File: config.mk
export PLATFORM = asap7
export DESIGN_NAME = monitor_contador16_flat
export DESIGN_NICKNAME = d
export VERILOG_FILES = /design/src/rtl/monitor_contador16_if.sv /design/src/rtl/monitor_contador16.sv /design/src/flat_wrapper.sv
export SDC_FILE = /design/constraint.sdc
export NUM_CORES = 1
export LEC_CHECK = 0
export ABC_AREA = 1
export BUFFER_PORTS_ARGS = -buffer_cell BUFx2_ASAP7_75t_R
export CAP_MARGIN = 10
export CORE_ASPECT_RATIO = 1.75
export CORE_MARGIN = 1
export CORE_UTILIZATION = 52
export CORNER = WC
export CTS_CLUSTER_SIZE = 8
export DETAILED_ROUTE_END_ITERATION = 16
export PLACE_DENSITY = 0.74
export SLEW_MARGIN = 10
export SYNTH_ARGS = -nofsm -noshare
export SYNTH_HDL_FRONTEND = slang
export SYNTH_SLANG_ARGS = --single-unit
export TNS_END_PERCENT = 100
File: constraint.sdc
# times in ps, capacitances in fF
create_clock -name clk -period 920 [get_ports clk]
set_clock_uncertainty 20 [all_clocks]
set_input_delay 184 -clock clk [delete_from_list [all_inputs] [get_ports clk]]
set_output_delay 184 -clock clk [all_outputs]
set_load 5 [all_outputs]
File: src/rtl/monitor_contador16_if.sv
// Stimulus/observation bundle between a cascaded counter and its checking monitor.
interface monitor_contador16_if #(
    parameter int unsigned WIDTH = 16,
    parameter int unsigned CNT_W = 8
);
    logic             enb;
    logic [1:0]       modo;
    logic [WIDTH-1:0] D;
    logic [WIDTH-1:0] Q;
    logic             RCO;
    logic             clr_err;
    logic             locked;
    logic             err;
    logic             err_sticky;
    logic [CNT_W-1:0] err_count;
    logic [CNT_W-1:0] wrap_count;
    logic [WIDTH-1:0] last_bad;

    // Stimulus/observation side: drives counter nets, reads monitor status
    modport master (
        output enb, modo, D, Q, RCO, clr_err,
        input  locked, err, err_sticky, err_count, wrap_count, last_bad
    );

    // Monitor side
    modport slave (
        input  enb, modo, D, Q, RCO, clr_err,
        output locked, err, err_sticky, err_count, wrap_count, last_bad
    );
endinterface

File: src/rtl/monitor_contador16.sv
// Checking stage for the 16-bit cascaded counter: predicts each next count,
// compares against the observed Q, and tallies mismatches and wrap events.
module monitor_contador16 #(
    parameter int unsigned WIDTH = 16,
    parameter int unsigned CNT_W = 8
) (
    input  logic              clk,
    input  logic              reset,
    monitor_contador16_if.slave bus
);
    localparam logic [1:0] IDLE  = 2'd0;
    localparam logic [1:0] SYNC  = 2'd1;
    localparam logic [1:0] TRACK = 2'd2;

    localparam logic [CNT_W-1:0] CNT_MAX = '1;

    logic [1:0]       state_q, state_d;
    logic [WIDTH-1:0] q_r, d_r;
    logic [1:0]       modo_r;
    logic             enb_r;

    logic             locked_q, err_q, sticky_q;
    logic [CNT_W-1:0] err_cnt_q, wrap_cnt_q;
    logic [WIDTH-1:0] last_bad_q;

    logic [WIDTH-1:0] pred_c;
    logic             mismatch_c;
    logic             wrap_c;
    logic [CNT_W-1:0] err_base_c, wrap_base_c;

    // Next-state logic
    always_comb begin
        state_d = state_q;
        case (state_q)
            IDLE:    if (bus.enb) state_d = SYNC;
            SYNC:    state_d = TRACK;
            TRACK:   state_d = TRACK;
            default: state_d = IDLE;
        endcase
    end

    // Prediction from the reference captured at the previous edge
    always_comb begin
        pred_c = q_r;
        if (enb_r) begin
            case (modo_r)
                2'b00:   pred_c = q_r + WIDTH'(1);
                2'b01:   pred_c = q_r - WIDTH'(1);
                2'b10:   pred_c = q_r + WIDTH'(3);
                default: pred_c = d_r;
            endcase
        end
    end

    // Compare/wrap events; a clear at the same edge is applied before the event
    always_comb begin
        mismatch_c  = (state_q == TRACK) && (bus.Q != pred_c);
        wrap_c      = (state_q == TRACK) && bus.RCO;
        err_base_c  = bus.clr_err ? '0 : err_cnt_q;
        wrap_base_c = bus.clr_err ? '0 : wrap_cnt_q;
    end

    // State register
    always_ff @(posedge clk) begin
        if (reset) state_q <= IDLE;
        else       state_q <= state_d;
    end

    // Reference registers reload on the SYNC edge and after every TRACK compare
    always_ff @(posedge clk) begin
        if (reset) begin
            q_r    <= '0;
            d_r    <= '0;
            modo_r <= '0;
            enb_r  <= 1'b0;
        end else if (state_q == SYNC || state_q == TRACK) begin
            q_r    <= bus.Q;
            d_r    <= bus.D;
            modo_r <= bus.modo;
            enb_r  <= bus.enb;
        end
    end

    // Status outputs
    always_ff @(posedge clk) begin
        if (reset) begin
            locked_q   <= 1'b0;
            err_q      <= 1'b0;
            sticky_q   <= 1'b0;
            err_cnt_q  <= '0;
            wrap_cnt_q <= '0;
            last_bad_q <= '0;
        end else begin
            locked_q   <= (state_d == TRACK);
            err_q      <= mismatch_c;
            sticky_q   <= mismatch_c | (sticky_q & ~bus.clr_err);
            err_cnt_q  <= (mismatch_c && err_base_c != CNT_MAX) ? err_base_c + CNT_W'(1) : err_base_c;
            wrap_cnt_q <= (wrap_c && wrap_base_c != CNT_MAX) ? wrap_base_c + CNT_W'(1) : wrap_base_c;
            if (mismatch_c)       last_bad_q <= bus.Q;
            else if (bus.clr_err) last_bad_q <= '0;
        end
    end

    assign bus.locked     = locked_q;
    assign bus.err        = err_q;
    assign bus.err_sticky = sticky_q;
    assign bus.err_count  = err_cnt_q;
    assign bus.wrap_count = wrap_cnt_q;
    assign bus.last_bad   = last_bad_q;
endmodule

File: src/flat_wrapper.sv
// flat-port wrapper written by rule: the top's interface ports become plain ports
module monitor_contador16_flat 
#(
    parameter int unsigned WIDTH = 16,
    parameter int unsigned CNT_W = 8
)
  (clk, reset, bus_enb, bus_modo, bus_D, bus_Q, bus_RCO, bus_clr_err, bus_locked, bus_err, bus_err_sticky, bus_err_count, bus_wrap_count, bus_last_bad);
  monitor_contador16_if #(.WIDTH(WIDTH), .CNT_W(CNT_W)) bus_i ();
  input  logic clk;
  input  logic reset;
  input wire logic [$bits(bus_i.enb)-1:0] bus_enb;
  input wire logic [$bits(bus_i.modo)-1:0] bus_modo;
  input wire logic [$bits(bus_i.D)-1:0] bus_D;
  input wire logic [$bits(bus_i.Q)-1:0] bus_Q;
  input wire logic [$bits(bus_i.RCO)-1:0] bus_RCO;
  input wire logic [$bits(bus_i.clr_err)-1:0] bus_clr_err;
  output wire logic [$bits(bus_i.locked)-1:0] bus_locked;
  output wire logic [$bits(bus_i.err)-1:0] bus_err;
  output wire logic [$bits(bus_i.err_sticky)-1:0] bus_err_sticky;
  output wire logic [$bits(bus_i.err_count)-1:0] bus_err_count;
  output wire logic [$bits(bus_i.wrap_count)-1:0] bus_wrap_count;
  output wire logic [$bits(bus_i.last_bad)-1:0] bus_last_bad;
  assign bus_i.enb = bus_enb;
  assign bus_i.modo = bus_modo;
  assign bus_i.D = bus_D;
  assign bus_i.Q = bus_Q;
  assign bus_i.RCO = bus_RCO;
  assign bus_i.clr_err = bus_clr_err;
  assign bus_locked = bus_i.locked;
  assign bus_err = bus_i.err;
  assign bus_err_sticky = bus_i.err_sticky;
  assign bus_err_count = bus_i.err_count;
  assign bus_wrap_count = bus_i.wrap_count;
  assign bus_last_bad = bus_i.last_bad;
  monitor_contador16 #(.WIDTH(WIDTH), .CNT_W(CNT_W)) u_core (.clk(clk), .reset(reset), .bus(bus_i));
endmodule
======== Yosys cells after proc, flatten, opt, wreduce, memory -nomap -nowiden ========
Cells that the tools add are included.
storage, ports and cells
  register bits ........................... 72
  bits in latches ......................... 0
  RAM bits ................................ 0
  bits in read-only memories .............. 0
  input port bits ......................... 39
  output and inout port bits .............. 35
  logic and storage cells ................. 46
  memories kept ........................... 0
cells by class
  $add $sub $neg .......................... 5
  multipliers ............................. 0
  divide/modulo/power cells ............... 0
  order comparisons ....................... 0
  equality and inequality tests ........... 8
  shifts and indexed selects .............. 0
  mux-type cells .......................... 10
  bitwise logic cells ..................... 3
  reduce and logical (&&, ||, !) cells .... 9
operator list
  operator               count
  $mux 16                3
  $pmux 16 s3            1
  $mux 8                 4
  $add 16x1->16 const B  1
  $add 16x2->16 const B  1
  $add 8x1->8 const B    2
  $ne 16x16->1           1
  $ne 8x8->1 const B     2
  $sub 16x1->16 const B  1
  $eq 2x2->1 const B     3
  $eq 2x1->1 const B     2
  $logic_and 1x1->1      4
  $logic_not 2->1        2
  $pmux 2 s2             1
  $mux 2                 1
  $reduce_bool 2->1      1
  $reduce_or 2->1        1
  $and 1x1->1            1
  $logic_or 1x1->1       1
  $not 1->1              1
  $or 1x1->1             1

======== Logic depth before layout (Yosys ltp) ========
Gate-level depths: netlist (run 1).
  depth after elaboration ................. 7
  mapped depth ............................ 21

======== Worst setup path after synthesis (run 1) ========
OpenSTA, ideal clock, no wires.
  path kind ............................... register to register
  from .................................... reg u_core.modo_r[0]
  to ...................................... reg u_core.last_bad_q[10] (netlist: u_core.bus.last_bad[10])
  setup time .............................. 30.0 ps
  arrival ................................. 756.9 ps
  slack ................................... 113.2 ps
  stages on the path, launching flop included .. 20
  clock period less this slack ............ 806.8 ps
  cell sequence ........................... DFFHQNx1 > BUFx12f > XOR2x2 > FAx1 > INVx1 > NAND3x1 > OAI21x1 > AOI21x1 > OAI21x1 > OAI21x1 > OAI21x1 > NAND2x1 > XOR2x1 > NAND2x1 > INVx1 > NAND2x1 > OAI21x1 > NAND2x2 > BUFx12f > OAI21x1
on the way
  word-level cells in the longest chain between the ends .. 6
  elaborated cells on any way between the ends .. 9
  those cells by class .................... eq/ne (3); mux (3); reduce/logical (3)
RTL lines
  element                                              line                      RTL
  start, declared                                      monitor_contador16.sv:19  logic [1:0] modo_r;
  start signal, assigned                               monitor_contador16.sv:79  modo_r <= bus.modo;
  $eq 2x2->1 (tied with other cells)                   monitor_contador16.sv:46  case (modo_r)
  $pmux 16 s3 (*)                                      monitor_contador16.sv:46
  $mux 16 (*)                                          monitor_contador16.sv:45  if (enb_r) begin
  $ne 16x16->1 (*)                                     monitor_contador16.sv:57  mismatch_c = (state_q == TRACK) && (bus.Q != pred_c);
  $logic_and 1x1->1 (*)                                monitor_contador16.sv:57
  $mux 16 / $reduce_bool 2->1 (equally long branches)  --
  end signal, assigned                                 monitor_contador16.sv:99  if (mismatch_c) last_bad_q <= bus.Q;
  end, declared                                        monitor_contador16.sv:24  logic [WIDTH-1:0] last_bad_q;
Every way passes the cells marked *; elsewhere a longest branch is shown, timed or not.
A chain may end at the register's enable or synchronous reset.

======== Worst setup path after layout (run 1) ========
  from .................................... reg u_core.modo_r[0]
  to ...................................... reg u_core.err_cnt_q[0] (netlist: u_core.bus.err_count[0])
on the way
  word-level cells in the longest chain between the ends .. 7
  elaborated cells on any way between the ends .. 9
  those cells by class .................... eq/ne (3); mux (3); reduce/logical (3)
RTL lines
  element                             line                      RTL
  $eq 2x2->1 (tied with other cells)  monitor_contador16.sv:46
  $pmux 16 s3 (*)                     monitor_contador16.sv:46
  $mux 16 (*)                         monitor_contador16.sv:45
  $ne 16x16->1 (*)                    monitor_contador16.sv:57
  $logic_and 1x1->1 (*)               monitor_contador16.sv:57
  $logic_and 1x1->1 (*)               monitor_contador16.sv:97  err_cnt_q <= (mismatch_c && err_base_c != CNT_MAX) ? err_base_c + CNT_W'(1) : err_base_c;
  $mux 8 (*)                          monitor_contador16.sv:97
  end signal, assigned                monitor_contador16.sv:97
  end, declared                       monitor_contador16.sv:23  logic [CNT_W-1:0] err_cnt_q, wrap_cnt_q;
Marks and branches as above.

==> metrics.cfg, run 1 <==
[worst_setup_path]
start_kind = flip-flop
worst-setup-path-type = reg -> reg
cp-startpoint = u_core.modo_r[0]$_SDFFE_PP0P_
critPathMaxFanout = 29
critPathTopFamily = simple AND/OR/NAND/NOR gates
slowest_delay_ps = 128
path_cells = INVx8 -> NAND2x2 -> BUFx6f -> XOR2x2 -> NAND2x1 -> NOR2x1 -> NAND2x1 -> NOR2x1 -> OAI21x1 -> AOI21x1 -> OAI21x1 -> XOR2x2 -> NAND2x1 -> NOR3x1 -> AOI21x1 -> BUFx5 -> NAND3x1 -> AOI21x1
worstSetupEndpointType = flip-flop
slowest_stage = DFFHQNx1
worstPathArrival_ps = 901
worst-path-buf-inv = 3
required_ps = 969
r2r_start = u_core.modo_r[0]$_SDFFE_PP0P_

[global_route]
use_m3_pct = 23.4
grt-ovfl-total = 0
m2_usage_pct = 17.7
m4_usage_pct = 2.51
grt_max_degree = 51
grt_pass1_wl_mm = 2.84
busiest_layer = M3
grt_util_all_layers_pct = 9.85
grt_pass1_vias = 6138

[timing]
tns_ps = 0
setup_viol = 0
period_share_pct = 92.7
fmax_mhz = 1170
hold_viol = 0
min_period_ps = 853
drv_slew = 0
tightest_slew_ps = 273
holdWs_ps = 68.7
slew_headroom_pct = 14.7
rsz0062_at_grt = false

[cells_and_area]
syn2layout_area_growth_pct = 8.75
final_common_cell = INVx1
final_cell_mix = 124 x INVx1, 83 x OAI21x1, 81 x BUFx2
fin_cells = 909
multi_input_area_sq_um = 54.8
n_antenna_cell = 0
nNetsFinal = 821
nFillCells = 884
design_area_sq_um = 93.4
drive_gt1_share_pct = 29.7
register_area_sq_um = 20.7

[floorplan]
row_count = 62
start_util_pct = 53.1
core_sq_um = 162
die_area_sq_um = 222
io_pins = 74
die_y_um = 19.0
die_w_um = 11.7

[synth]
yosys.area_share.simple_pct = 25.9
synth-warning-count = 1
synthArstFlopShare_pct = 0
ys_seq_elements = 71
synth_compound_area_share_pct = 29.8
synth_xor_area_share_pct = 7.90
avgSynthCellArea_sq_um = 0.117
synth_cell_types = 37
synthesis.area_sq_um = 85.8
synthesis.nets = 775
synthCells = 735
synthFlopType = DFFHQNx1
seq_area_frac_synth_pct = 24.1
synth_comb_area_leader = compound AO/OA/AOI/OAI gates
synthAdderAreaFrac_pct = 0.238

[detailed_routing]
drtPass1Iterations = 4
drt-initial-drc-count = 67
drcViolationCount = 0
ant_nets = 0
vias = 6001
routed_wl_mm = 1.75
wl_m4_um = 115
viasPerCell = 6.60
drt-m2-wl_um = 559
wl_per_cell_um = 1.93
wl_m3_mm = 1.00

[worst_hold_path]
holdCritPathClass = reg -> reg
hold_start = u_core.state_q[0]$_SDFF_PP0_

[job]
cap_violations = 0

[placed_design]
place_inst = 894
io_buffer_count = 73
routabilityCongestion = 0.605
dp_hpwl_mm = 1.44
dpl_cell_area_sq_um = 91.3

[clock_tree]
cts_setup_buffers = 0
cts_tree = done
numCtsBuffers = 9
h-tree-depth = 3
cts_resized = 0
clkSinkCount = 71
cts_buffer_depth = 2
cts-hold-fix-buffers = 0
insertion_delay_ps = 94
path_clk_slew_ps = 37
cts-root-buf = BUFx4

[power_and_ir_drop]
power_density_nw_per_um2 = 2460
power_mw = 0.230
power_leakage_nw = 1120
ir_drop_mv = 1.24

[run_status]
status = complete, no violations

==> kinds of logic (layout without fill, tap and decap cells) <==
kind of cell	count (synthesis)	in the layout
XOR/XNOR	42	42
AND/OR/NAND/NOR	209	209
buffers and inverters	179	229
AO/OA/AOI/OAI	233	233
flip-flops	71	71
adder cells (fa/ha/maj)	1	1
==> Yosys cell counts, types with 3 or more instances <==
cell | number | area, sq um
XOR2x1 | 3 | 0.525
NOR2x2 | 4 | 0.583
INVx2 | 3 | 0.175
AOI21x1 | 49 | 5.72
AND2x2 | 12 | 1.05
BUFx2 | 41 | 2.99
BUFx12f | 3 | 0.787
XOR2x2 | 32 | 5.13
DFFHQNx1 | 71 | 20.7
NOR2x1 | 53 | 4.64
OA21x2 | 48 | 4.90
AO21x1 | 32 | 2.80
AND3x1 | 10 | 0.875
INVx1 | 125 | 5.47
NAND2x1 | 77 | 6.74
BUFx6f | 3 | 0.437
XNOR2x2 | 7 | 1.12
OAI21x1 | 83 | 9.68
NAND3x1 | 34 | 5.45
NAND2x2 | 5 | 0.729
NOR3x1 | 7 | 1.12
OA211x2 | 17 | 1.98
==> per-layer routing <==
metal,part of all wire (%),vias up
M5,4.4,0
M2,32,3248
M7,0,-
M6,0,0
M4,6.6,66
M3,57,260
M1,-,2427
==> layout make-up <==
type	instances	area share (%)
well taps	124	3.87
multi-input cells	485	58.7
inverters	129	6.23
repair buffers	85	6.82
clock inverters	3	0.266
clock buffers	12	1.89
flip-flops and latches	71	22.2
==> path summary, 6_finish.rpt <==
path / endpoint / slack, ps / depth (start not counted)
worst max-delay path: u_core.bus.err_count[0]$_SDFF_PP0_ / 67 / 18
worst min-delay path: u_core.state_q[0]$_SDFF_PP0_ / 69 / 1
worst max register to register: u_core.bus.err_count[0]$_SDFF_PP0_ / 67 / 18
worst min register to register: u_core.state_q[0]$_SDFF_PP0_ / 69 / 1
==> through the flow <==
step                utilization, %  setup slack (ps)
finish                        57.7              67.3
global route                  57.7              36.0
CTS                           57.7              73.7
detailed placement            56.5              81.1
global placement              56.5              96.2
floorplan                        -               113
==> report_power, final <==
part           total, mW  switching, mW  internal, mW
sequential        0.0846        0.00525        0.0791
clock             0.0574         0.0267        0.0306
combinational     0.0879         0.0512        0.0358
total              0.230         0.0832         0.146
==> registers in the layout, indices dropped and copies added (netlist names) <==
signal	cells
u_core.d_r	16
u_core.state_q	2
u_core.q_r	16
u_core.bus.last_bad	16
u_core.enb_r	1
u_core.bus.wrap_count	8
u_core.bus.err_count	8
u_core.modo_r	2
u_core.bus.err_sticky	1
u_core.bus.err	1
No activity file was read; power rests on OpenSTA's default activity.
==> run 2: changes to the inputs <==
--- a/config.mk
+++ b/config.mk
@@ -15,6 +15,7 @@
 export CTS_CLUSTER_SIZE = 8
 export DETAILED_ROUTE_END_ITERATION = 16
 export PLACE_DENSITY = 0.74
+export REMOVE_ABC_BUFFERS = 1
 export SLEW_MARGIN = 10
 export SYNTH_ARGS = -nofsm -noshare
 export SYNTH_HDL_FRONTEND = slang
==> metrics.cfg, run 2 (same netlist as run 1, synthesis figures left out) <==
[placed_design]
place_ws_ps = 38.1
routabilityCongestion = 0.607
place_inst = 894
dp_hpwl_mm = 1.39
io_buffer_count = 73

[power_and_ir_drop]
power_leakage_nw = 1130
p_clk_share_pct = 26.7
ir_drop_mv = 1.10
switchingPower_mw = 0.0839
switching_share_pct = 35.7
p_comb_share_pct = 37.4
power_mw = 0.235
p_seq_share_pct = 35.9
power.internal_mw = 0.150
power_density_nw_per_um2 = 2510

[detailed_routing]
drcViolationCount = 0
routed_wl_mm = 1.71
drt-initial-drc-count = 89
vias = 6014
wl_m3_um = 970
wl_m4_um = 97
drt-m2-wl_um = 575
viasPerCell = 6.62
drtPass1Iterations = 4
wl_per_cell_um = 1.88
ant_nets = 0

[clock_tree]
insertion_delay_ps = 96
path_clk_slew_ps = 37
clkSinkCount = 71
cts_tree = done
numCtsBuffers = 9
cts_resized = 0
cts-root-buf = BUFx4
cts_buffer_depth = 2
h-tree-depth = 3
cts-hold-fix-buffers = 0
cts_setup_buffers = 0

[floorplan]
start_util_pct = 53.1
die_w_um = 11.7
io_pins = 74
die_y_um = 19.0
die_area_sq_um = 222
core_sq_um = 162
row_count = 62

[run_status]
status = complete, no violations

[worst_setup_path]
path_cells = XOR2x2 -> FAx1 -> INVx1 -> NAND3x1 -> OAI21x1 -> AOI21x1 -> OAI21x1 -> AND2x2 -> OAI21x1 -> NAND2x1 -> XOR2x1 -> NAND2x1 -> NOR2x1 -> AOI21x1 -> BUFx6f -> NAND3x1 -> OAI21x1
slowest_delay_ps = 129
reg2reg_slack_ps = 37
worst-setup-path-type = reg -> reg
r2r-end = u_core.bus.last_bad[0]$_SDFFE_PP0P_
worstSetupEndpointType = flip-flop
critPathMaxFanout = 15
slowest_stage = DFFHQNx1
cpMostUsedCell = OAI21x1
worstPathArrival_ps = 931
cp-startpoint = u_core.modo_r[0]$_SDFFE_PP0P_
start_kind = flip-flop
crit_cells = 17
worst-path-buf-inv = 2
critPathTopFamily = compound AO/OA/AOI/OAI gates
rr_worst_depth = 17
required_ps = 968
crit_path_end = u_core.bus.last_bad[0]$_SDFFE_PP0P_
r2r_start = u_core.modo_r[0]$_SDFFE_PP0P_

[timing]
slew_headroom_pct = 18.9
hold_viol = 0
min_period_ps = 883
rsz0062_at_grt = false
drv_slew = 0
tightest_slew_ps = 260
setup_viol = 0
tns_ps = 0
setup_ws_ps = 37.2
period_share_pct = 96.0
fmax_mhz = 1130

[cells_and_area]
n_antenna_cell = 0
final_common_cell = INVx1
nNetsFinal = 821
drive_gt1_share_pct = 29.8
nFillCells = 875
syn2layout_area_growth_pct = 9.14
final_cell_mix = 124 x INVx1, 83 x OAI21x1, 79 x BUFx2
fin_cells = 909

[worst_hold_path]
holdCritPathClass = reg -> reg

[global_route]
grt_pass1_wl_mm = 2.77
grt_util_all_layers_pct = 9.65
grt-ovfl-total = 0
grt_pass1_vias = 6040
grt_max_degree = 45

[job]
cap_violations = 0

[run 2: cell count changes in the layout (fill, tap and decap cells not counted), moves of 2 or more]
cell / change
BUFx10: -2
BUFx2: -2
BUFx4f: +2
BUFx6f: +2
[run 2: layout make-up]
type / count / area (sq um) / share of cell area (%)
multi-input combinational: 485 / 54.8 / 58.5
sequential: 71 / 20.7 / 22.1
timing repair buffer: 85 / 6.49 / 6.92
inverter: 129 / 5.82 / 6.21
tap: 124 / 3.62 / 3.86
clock buffer: 13 / 2.03 / 2.16
clock inverter: 2 / 0.190 / 0.202
[run 2: worst min path at each step]
stage	slack [ps]	endpoint	from	cells past startpoint
2_1_floorplan	65	u_core.state_q[0]$_SDFF_PP0_	u_core.state_q[0]$_SDFF_PP0_	1
3_3_place_gp	67	u_core.state_q[0]$_SDFF_PP0_	u_core.state_q[0]$_SDFF_PP0_	1
3_5_place_dp	69	u_core.state_q[0]$_SDFF_PP0_	u_core.state_q[0]$_SDFF_PP0_	1
4_1_cts	69	u_core.state_q[0]$_SDFF_PP0_	u_core.state_q[0]$_SDFF_PP0_	1
5_1_grt	73	u_core.state_q[0]$_SDFF_PP0_	u_core.state_q[0]$_SDFF_PP0_	1
6_report	69	u_core.state_q[0]$_SDFF_PP0_	u_core.state_q[0]$_SDFF_PP0_	1
[run 2: worst register-to-register path: cells and delay by family (launching register included)]
family                   cells  stage delay, ps
XOR/XNOR                     2             109
AO/OA/AOI/OAI                6             199
flip-flops                   1             129
adder cells (fa/ha/maj)      1              90
AND/OR/NAND/NOR              6             183
buffers and inverters        2             126
[run 2: per-stage QoR]
stage	utilization, %	cell area (sq um)	hold WS, ps
finish	57.9	93.7	68.9
global route	57.9	93.7	72.7
CTS	57.9	93.7	68.9
detailed placement	56.5	91.5	68.8
global placement	56.5	91.5	67.2
floorplan	-	81.3	65.3
[run 2: layer usage]
metal	vias up	share of wire (%)	track usage [%]
M1	2428	-	-
M2	3275	34	18.5
M3	241	57	22.2
M4	70	5.7	2.26
M5	0	4.1	3.44
M6	0	0	0
M7	-	0	0
[run 2: power by group through the flow]
stage | Combinational [mW] | Sequential (mW) | Clock (mW)
after floorplan | 0.0743 | 0.0873 | 0
after global placement | 0.0865 | 0.0872 | 0
after detailed placement | 0.0876 | 0.0873 | 0
after CTS | 0.0879 | 0.0844 | 0.0632
after global routing | 0.0917 | 0.0847 | 0.0654
final | 0.0878 | 0.0844 | 0.0627
==> run 3: changes to the inputs <==
--- a/config.mk
+++ b/config.mk
@@ -8,7 +8,6 @@
 export ABC_AREA = 1
 export BUFFER_PORTS_ARGS = -buffer_cell BUFx2_ASAP7_75t_R
 export CAP_MARGIN = 10
-export CORE_ASPECT_RATIO = 1.75
 export CORE_MARGIN = 1
 export CORE_UTILIZATION = 52
 export CORNER = WC
==> metrics.cfg, run 3 (same netlist as run 1, synthesis figures left out) <==
[worst_setup_path]
cp-startpoint = u_core.modo_r[1]$_SDFFE_PP0P_
rr_worst_depth = 16
start_kind = flip-flop
critPathMaxFanout = 18
worst-setup-path-type = reg -> reg
crit_path_end = u_core.bus.err_count[7]$_SDFF_PP0_
r2r_start = u_core.modo_r[1]$_SDFFE_PP0P_
required_ps = 977
r2r-end = u_core.bus.err_count[7]$_SDFF_PP0_
worstSetupEndpointType = flip-flop
reg2reg_slack_ps = 68
worstPathArrival_ps = 910

[detailed_routing]
drtPass1Iterations = 4
viasPerCell = 6.84
routed_wl_mm = 1.69
vias = 6024
ant_nets = 0
wl_per_cell_um = 1.92
drt-initial-drc-count = 83
drcViolationCount = 0

[timing]
min_period_ps = 852
slew_headroom_pct = 19.3
fmax_mhz = 1170
drv_slew = 0
tightest_slew_ps = 258
hold_viol = 0
period_share_pct = 92.7
setup_viol = 0
rsz0062_at_grt = false

[clock_tree]
cts-hold-fix-buffers = 0
numCtsBuffers = 9
h-tree-depth = 3
clkSinkCount = 71
insertion_delay_ps = 100
cts_setup_buffers = 0
cts_resized = 0
cts_buffer_depth = 2
cts_tree = done
cts-root-buf = BUFx4
path_clk_slew_ps = 48

[job]
cap_violations = 0

[global_route]
grt_util_all_layers_pct = 9.56
grt_pass1_wl_mm = 2.78
grt_max_degree = 41
grt-ovfl-total = 0
grt_pass1_vias = 5803

[cells_and_area]
final_common_cell = INVx1
design_area_sq_um = 93.1
nNetsFinal = 822
fin_util_pct = 57.3
register_area_sq_um = 20.7
drive_gt1_share_pct = 29.9
n_antenna_cell = 0
nFillCells = 898
multi_input_area_sq_um = 54.8
final_cell_mix = 124 x INVx1, 83 x OAI21x1, 83 x BUFx2
syn2layout_area_growth_pct = 8.41

[run_status]
status = complete, no violations

[worst_hold_path]
holdCritPathClass = reg -> reg
hold_start = u_core.state_q[0]$_SDFF_PP0_

[floorplan]
row_count = 47
die_y_um = 14.8
start_util_pct = 52.9
die_area_sq_um = 220
io_pins = 74
core_sq_um = 162
die_w_um = 14.8

[power_and_ir_drop]
power_leakage_nw = 1110
power_density_nw_per_um2 = 2410
ir_drop_mv = 0.960

[placed_design]
dp_hpwl_mm = 1.30
routabilityCongestion = 0.586
dpl_cell_area_sq_um = 90.5
io_buffer_count = 73

==> run 3: cell types whose count changed in the layout (fill, tap and decap cells not counted), sizes merged <==
cell	before	now
CKINVDC	0	4
BUF	98	95
INV	131	132
==> run 3: per-stage QoR <==
step / total power [mW] / setup TNS (ps) / std cells / hold slack (ps) / setup WS [ps]
after floorplan: 0.162 / -4082 / 685 / 65.3 / -195
after global placement: 0.173 / 0 / 865 / 67.9 / 94.3
after detailed placement: 0.174 / 0 / 865 / 68.5 / 76.4
after CTS: 0.225 / 0 / 881 / 68.5 / 68.4
after global routing: 0.231 / 0 / 881 / 71.9 / 36.7
final: 0.224 / 0 / 881 / 68.1 / 67.6
==> run 3: layout make-up <==
class	instances	area share [%]
Multi-Input combinational cell	485	58.9
Sequential cell	71	22.2
Timing Repair Buffer	86	6.88
Inverter	129	6.25
Tap cell	94	2.95
Clock inverter	7	1.77
Clock buffer	9	0.987
==> run 3: power by group <==
part | total (mW) | switching [mW] | internal (mW)
registers | 0.0846 | 0.00553 | 0.0789
logic | 0.0868 | 0.0501 | 0.0358
clock network | 0.0524 | 0.0333 | 0.0191
==> run 3: how the worst min path moves through the flow <==
stage / endpoint / slack (ps) / cells after the start
detailed placement: u_core.state_q[0]$_SDFF_PP0_ / 68 / 1
global route: u_core.state_q[0]$_SDFF_PP0_ / 72 / 1
global placement: u_core.state_q[0]$_SDFF_PP0_ / 68 / 1
CTS: u_core.state_q[0]$_SDFF_PP0_ / 69 / 1
finish: u_core.state_q[0]$_SDFF_PP0_ / 68 / 1
floorplan: u_core.state_q[0]$_SDFF_PP0_ / 65 / 1
==> run 3: routing by layer <==
metal,part of all wire (%),global-route usage (%),wire length (um),vias to the layer above
M1,-,-,-,2431
M2,40,21.7,678,3272
M3,50,19.4,837,275
M4,7.5,2.68,126,43
M5,2.5,2.42,42,3
M6,0.24,0,4,0
M7,0,0,0,-
==> run 3: critical path: stages, from the launching register on <==
cell	delay, ps
DFFHQNx1	137
XOR2x2	75
FAx1	89
INVx1	58
NAND3x1	39
OAI21x1	32
AOI21x1	36
AND2x2	40
OAI21x1	15
NAND2x1	26
XNOR2x2	60
NAND3x1	26
NOR3x1	24
AOI21x1	27
BUFx6f	56
NAND2x1	38
OAI22x1	28
